### src/rtl/countdown_timer_if.sv
// Control/status bundle between a countdown_timer and whatever drives it.
// Latency: none, wires only.
// Backpressure: none; every signal is level-sampled on each system clock.
interface countdown_timer_if #(
   parameter int WIDTH = 4
);
   logic             iLoad;
   logic [WIDTH-1:0] iLoadVal;
   logic             iStart;
   logic             iPause;
   logic [WIDTH-1:0] oCount;
   logic             oTick1Hz;
   logic             oBusy;
   logic             oDone;

   // Timer side
   modport slave (
      input  iLoad, iLoadVal, iStart, iPause,
      output oCount, oTick1Hz, oBusy, oDone
   );

   // Controller side
   modport master (
      output iLoad, iLoadVal, iStart, iPause,
      input  oCount, oTick1Hz, oBusy, oDone
   );
endinterface

### src/rtl/countdown_timer.sv
// Down-counting 1 Hz timer with an internal clock-enable divider; counts a loaded value to zero.
// Latency: iStart at edge n -> RUN from cycle n+1; first tick CLK_FREQ cycles after entering RUN.
// Backpressure: none; controls are level-sampled each cycle with priority iLoad > tick > iPause > iStart.
module countdown_timer #(
   parameter int CLK_FREQ = 50000000,   // system clock cycles per second, must be >= 2
   parameter int WIDTH    = 4
) (
   input  logic              iClk,
   input  logic              iRst_n,
   countdown_timer_if.slave  bus
);

   localparam int                DIV_W   = $clog2(CLK_FREQ);
   localparam logic [DIV_W-1:0]  DIV_MAX = DIV_W'(CLK_FREQ - 1);
   localparam logic [WIDTH-1:0]  ONE     = WIDTH'(1);

   typedef enum logic [1:0] {
      IDLE  = 2'd0,
      RUN   = 2'd1,
      PAUSE = 2'd2,
      DONE  = 2'd3
   } state_t;

   state_t           state;
   logic [DIV_W-1:0] divCnt;
   logic [WIDTH-1:0] count;
   logic             tick;

   // The one-second strobe exists only while actually running; PAUSE holds divCnt so it cannot fire.
   assign tick = (state == RUN) && (divCnt == DIV_MAX);

   // Single state machine owning state, divider and count so their updates stay in lock-step.
   always_ff @(posedge iClk or negedge iRst_n) begin
      if (!iRst_n) begin
         state  <= IDLE;
         divCnt <= '0;
         count  <= '0;
      end else if (bus.iLoad) begin
         // Load aborts whatever is going on, with no done pulse.
         state  <= IDLE;
         divCnt <= '0;
         count  <= bus.iLoadVal;
      end else begin
         case (state)
            IDLE: begin
               divCnt <= '0;
               if (bus.iStart) begin
                  // A zero start value has nothing to count, so report done straight away.
                  state <= (count == '0) ? DONE : RUN;
               end
            end

            RUN: begin
               if (tick) begin
                  divCnt <= '0;
                  if (count <= ONE) begin
                     // Reaching zero beats a simultaneous pause; <= keeps count from wrapping.
                     count <= '0;
                     state <= DONE;
                  end else begin
                     count <= count - ONE;
                     if (bus.iPause) begin
                        state <= PAUSE;
                     end
                  end
               end else if (bus.iPause) begin
                  // Freeze divider and count exactly where they are.
                  state <= PAUSE;
               end else begin
                  divCnt <= divCnt + DIV_W'(1);
               end
            end

            PAUSE: begin
               // Resume only on a clean start; divCnt is held so the partial second is kept.
               if (bus.iStart && !bus.iPause) begin
                  state <= RUN;
               end
            end

            DONE: begin
               divCnt <= '0;
               state  <= IDLE;
            end

            default: begin
               state  <= IDLE;
               divCnt <= '0;
            end
         endcase
      end
   end

   assign bus.oCount   = count;
   assign bus.oTick1Hz = tick;
   assign bus.oBusy    = (state == RUN) || (state == PAUSE);
   assign bus.oDone    = (state == DONE);

endmodule
### src/flat_wrapper.sv
// flat-port wrapper written by rule: the top's interface ports become plain ports
module countdown_timer_flat 
#(
   parameter int CLK_FREQ = 50000000,                                                  
   parameter int WIDTH    = 4
)
  (iClk, iRst_n, bus_iLoad, bus_iLoadVal, bus_iStart, bus_iPause, bus_oCount, bus_oTick1Hz, bus_oBusy, bus_oDone);
  countdown_timer_if #(.WIDTH(WIDTH)) bus_i ();
  input  logic iClk;
  input  logic iRst_n;
  input wire logic [$bits(bus_i.iLoad)-1:0] bus_iLoad;
  input wire logic [$bits(bus_i.iLoadVal)-1:0] bus_iLoadVal;
  input wire logic [$bits(bus_i.iStart)-1:0] bus_iStart;
  input wire logic [$bits(bus_i.iPause)-1:0] bus_iPause;
  output wire logic [$bits(bus_i.oCount)-1:0] bus_oCount;
  output wire logic [$bits(bus_i.oTick1Hz)-1:0] bus_oTick1Hz;
  output wire logic [$bits(bus_i.oBusy)-1:0] bus_oBusy;
  output wire logic [$bits(bus_i.oDone)-1:0] bus_oDone;
  assign bus_i.iLoad = bus_iLoad;
  assign bus_i.iLoadVal = bus_iLoadVal;
  assign bus_i.iStart = bus_iStart;
  assign bus_i.iPause = bus_iPause;
  assign bus_oCount = bus_i.oCount;
  assign bus_oTick1Hz = bus_i.oTick1Hz;
  assign bus_oBusy = bus_i.oBusy;
  assign bus_oDone = bus_i.oDone;
  countdown_timer #(.CLK_FREQ(CLK_FREQ), .WIDTH(WIDTH)) u_core (.iClk(iClk), .iRst_n(iRst_n), .bus(bus_i));
endmodule
### config.mk
export PLATFORM = asap7
export DESIGN_NAME = countdown_timer_flat
export DESIGN_NICKNAME = d
export VERILOG_FILES = /design/src/rtl/countdown_timer_if.sv /design/src/rtl/countdown_timer.sv /design/src/flat_wrapper.sv
export SDC_FILE = /design/constraint.sdc
export NUM_CORES = 1
export LEC_CHECK = 0
export BUFFER_PORTS_ARGS = -buffer_cell BUFx2_ASAP7_75t_R
export CORE_MARGIN = 2
export CORE_UTILIZATION = 42
export CORNER = WC
export DETAILED_ROUTE_END_ITERATION = 8
export SYNTH_ARGS = -nofsm -noshare
export SYNTH_HDL_FRONTEND = slang
export SYNTH_SLANG_ARGS = --single-unit
### constraint.sdc
# times in ps, capacitances in fF
create_clock -name iClk -period 1240 [get_ports iClk]
set_input_delay 372 -clock iClk [delete_from_list [all_inputs] [get_ports iClk]]
set_output_delay 372 -clock iClk [all_outputs]
set_load 2 [all_outputs]
==> qor.csv <==
stage;metric;value;unit
worst_setup_path;Setup crit start kind;flop;
clock_network;clock root buffer;BUFx2;
timing;Worst slew margin;0.3157;
cells_and_area;most common cell after layout, fill and taps aside;INVx1;
placed_design;DP Wirelength;423.8;um
timing;final hold vios;0;
detailed_routing;Via-to-Cell Ratio;6.865;
worst_setup_path;Critical Setup Path Class;reg2out;
power;Clock Power Share;0.407;
clock_network;CTS tree;built;
floorplanning;die height;12.66;um
detailed_routing;drt first pass iters;4;
worst_setup_path;R2R Path Start;u_core.divCnt[4];
detailed_routing;via count;2348;
logic_synthesis;Seq/Total Area, Yosys;0.3848;
timing;Max Clock Freq;1088;MHz
timing;Final Slew Violations;0;
logic_synthesis;adder-cell share of the synthesized area;0;
cells_and_area;# diodes;0;
power;pwr/cell area;1045;mW/mm^2
logic_synthesis;syn_area_per_cell;0.1313;um^2
hold_path;hold path depth;2;
detailed_routing;DRT antenna net count;0;
detailed_routing;Starting DRT DRC Count;113;
global_routing;first-pass GRT wire length;1.004;mm
job;max-cap viol count;0;
cells_and_area;fill cell count;400;
detailed_routing;residual DRC count;0;
floorplanning;Ports;16;
logic_synthesis;area of the mapped netlist;31.52;um^2
clock_network;Reg clk slew, reported paths;50;ps
worst_setup_path;Req. time, crit path;868;ps
placed_design;Port Buffers;15;
hold_path;hold worst-path end;u_core.divCnt[10];
detailed_routing;total routed wirelength;597;um
floorplanning;number of core rows;31;
worst_setup_path;Worst Path Arrival;547;ps
power;Logic pwr share;0.176;
clock_network;cts hold-fix bufs;0;
power;Sw Pwr;13.01;uW
clock_network;CTS H-tree depth;2;
power;internal power;23.60;uW
timing;setup TNS;0;ps
floorplanning;full die area;160.4;um^2
clock_network;Sink Count;32;
power;Sequential Power Share;0.416;
power;total power;36.94;uW
detailed_routing;M4 wire len;26;um
clock_network;postcts setup bufs;0;
cells_and_area;most frequent cells in the layout;INVx1, DFFASRHQNx1, TIEHIx1, NOR2x1, BUFx2;
cells_and_area;share of post-route cells with drive strength above 1;0.2071;
logic_synthesis;Synth Register Bits;32;
timing;Final Critical Period;919.1;ps
power;Static Leak;0.3279;uW
worst_setup_path;depth of the most critical reg-to-reg path;6;
worst_setup_path;Reg2Reg Setup Slack;559;ps
logic_synthesis;Cells after Synth;240;
logic_synthesis;synth unique cells;35;
worst_setup_path;worst-path maximum fanout;9;
run_status;status;finished, final reports clean;
clock_network;CTS Buf Count;5;
clock_network;Worst-Skew Late Latency;77;ps
timing;RSZ-0062 raised after global routing;false;
power;Worst VDD drop;315.0;uV
worst_setup_path;Crit Reg-Reg Endpoint;u_core.divCnt[12];
logic_synthesis;most used flip-flop cell after synthesis;DFFASRHQNx1;
logic_synthesis;main combinational cell family by area after synthesis;simple AND/OR/NAND/NOR gates;
hold_path;HP Class;reg2reg;
logic_synthesis;fraction of registers with async set/reset;1.000;
timing;clock skew;8.909;ps
global_routing;overall routing resource usage;0.04606;
logic_synthesis;compound-cell area share of the yosys netlist;0.2109;
worst_setup_path;CP endpoint kind;primary output;
logic_synthesis;post-synthesis simple-gate area fraction;0.3006;
global_routing;vias in the first global route;2164;
clock_network;CTS Buffer Depth;2;
placed_design;routability congestion estimate;0.5543;
floorplanning;Core ar.;71.86;um^2
cells_and_area;Area Growth Syn to Fin;12.12;%
detailed_routing;M2 WL;258;um
logic_synthesis;Warnings, synthesis;1;
floorplanning;Initial Util;0.4386;
global_routing;aggregate global routing overflow;0;
detailed_routing;M3 wire length;295;um
hold_path;HP Start;u_core.divCnt[10];
clock_network;post-CTS sizing;0;
power;switching share of total power;0.3522;
timing;fin crit share;0.7412;
detailed_routing;Avg WL per Cell;1.746;um
cells_and_area;fin nets;288;
global_routing;M2 GRT Util;0.1056;
global_routing;Top Usage Layer GRT;M2;
global_routing;GR Layer Usage M4;0.01317;
floorplanning;die extent in x;12.66;um
global_routing;pin count of the biggest net entering global routing;42;
global_routing;GR Util M3;0.09172;
timing;final setup vio count;0;
logic_synthesis;post-synthesis xor/xnor area fraction;0.01018;
timing;Slew @ Worst Pin;219.0;ps
## stage by stage
step,area [um^2],utilization,instances,hold slack (ps),setup slack [ps]
after floorplan,32.88,-,271,111.5,480.1
after global placement,34.63,0.4818,334,116.1,395.8
after detailed placement,34.63,0.4818,334,116.3,391.1
after CTS,35.34,0.4918,342,115.6,317.6
after global routing,35.34,0.4918,342,121.0,302.7
final,35.34,0.4918,342,115.0,320.9
## Yosys cell counts, types with 2 or more instances
library cell	n	area, um^2
AND5x1	5	0.5832
AOI21x1	6	0.6998
DFFASRHQNx1	32	12.13
NAND2x1	2	0.1750
AO21x1	7	0.6124
OA21x2	4	0.4082
OR5x1	3	0.3499
AND4x1	11	1.123
BUFx2	11	0.8019
OR2x2	5	0.4374
NOR2x1	26	2.274
AND3x1	12	1.050
AO221x1	19	2.770
OR3x1	14	1.225
INVx1	40	1.750
OR4x1	10	1.021
OA22x2	3	0.4374
AND2x2	9	0.7873
OA211x2	5	0.5832
## worst max-delay path: stages (launching register included)
cell and delay, ps:
DFFASRHQNx1 125, OR5x1 93, OR4x1 69, OR5x1 92
NOR2x2 44, BUFx2 46
## cell families after synthesis
kind of cell / Yosys count
AND/OR/NAND/NOR: 100
buffers and inverters: 54
AO/OA/AOI/OAI: 51
flip-flops: 32
XOR/XNOR: 2
other: 1
## metal layers
layer  share of wire  up-vias
M1                 -      911
M2              0.43     1346
M3              0.49       73
M4             0.044       18
M5             0.028        0
M6                 0        0
M7                 0        -
## cell type report
type / count / area [um^2] / area share
Multi-Input combinational cell: 153 / 16.45 / 0.4653
Sequential cell: 32 / 12.13 / 0.3432
Tap cell: 62 / 1.808 / 0.05116
Inverter: 40 / 1.750 / 0.04950
Tie cell: 32 / 1.400 / 0.03960
Timing Repair Buffer: 15 / 1.094 / 0.03094
Clock buffer: 7 / 0.6415 / 0.01815
Clock inverter: 1 / 0.07290 / 0.002063
## power groups by stage
stage,logic [uW],clock network [uW],registers (uW)
global route,7.00,16.1,15.4
detailed placement,6.58,0,15.8
CTS,6.58,15.4,15.4
global placement,6.54,0,15.8
floorplan,5.83,0,15.4
finish,6.52,15.0,15.4
## how the worst max path moves through the flow
| stage | start | end | slack [ps] | depth (start not counted) |
|---|---|---|---|---|
| after floorplan | u_core.divCnt[4] | bus_oTick1Hz | 480 | 4 |
| after global placement | bus_iLoad | u_core.divCnt[3] | 396 | 6 |
| after detailed placement | bus_iLoad | u_core.divCnt[23] | 391 | 6 |
| after CTS | u_core.divCnt[4] | bus_oTick1Hz | 318 | 5 |
| after global routing | u_core.divCnt[4] | bus_oTick1Hz | 303 | 5 |
| final | u_core.divCnt[4] | bus_oTick1Hz | 321 | 5 |
## flip-flops by register name (all words and copies together) (netlist names)
name and cells:
u_core.state 2, u_core.bus.oCount 4, u_core.divCnt 26
(Power assumes the default switching activity.)
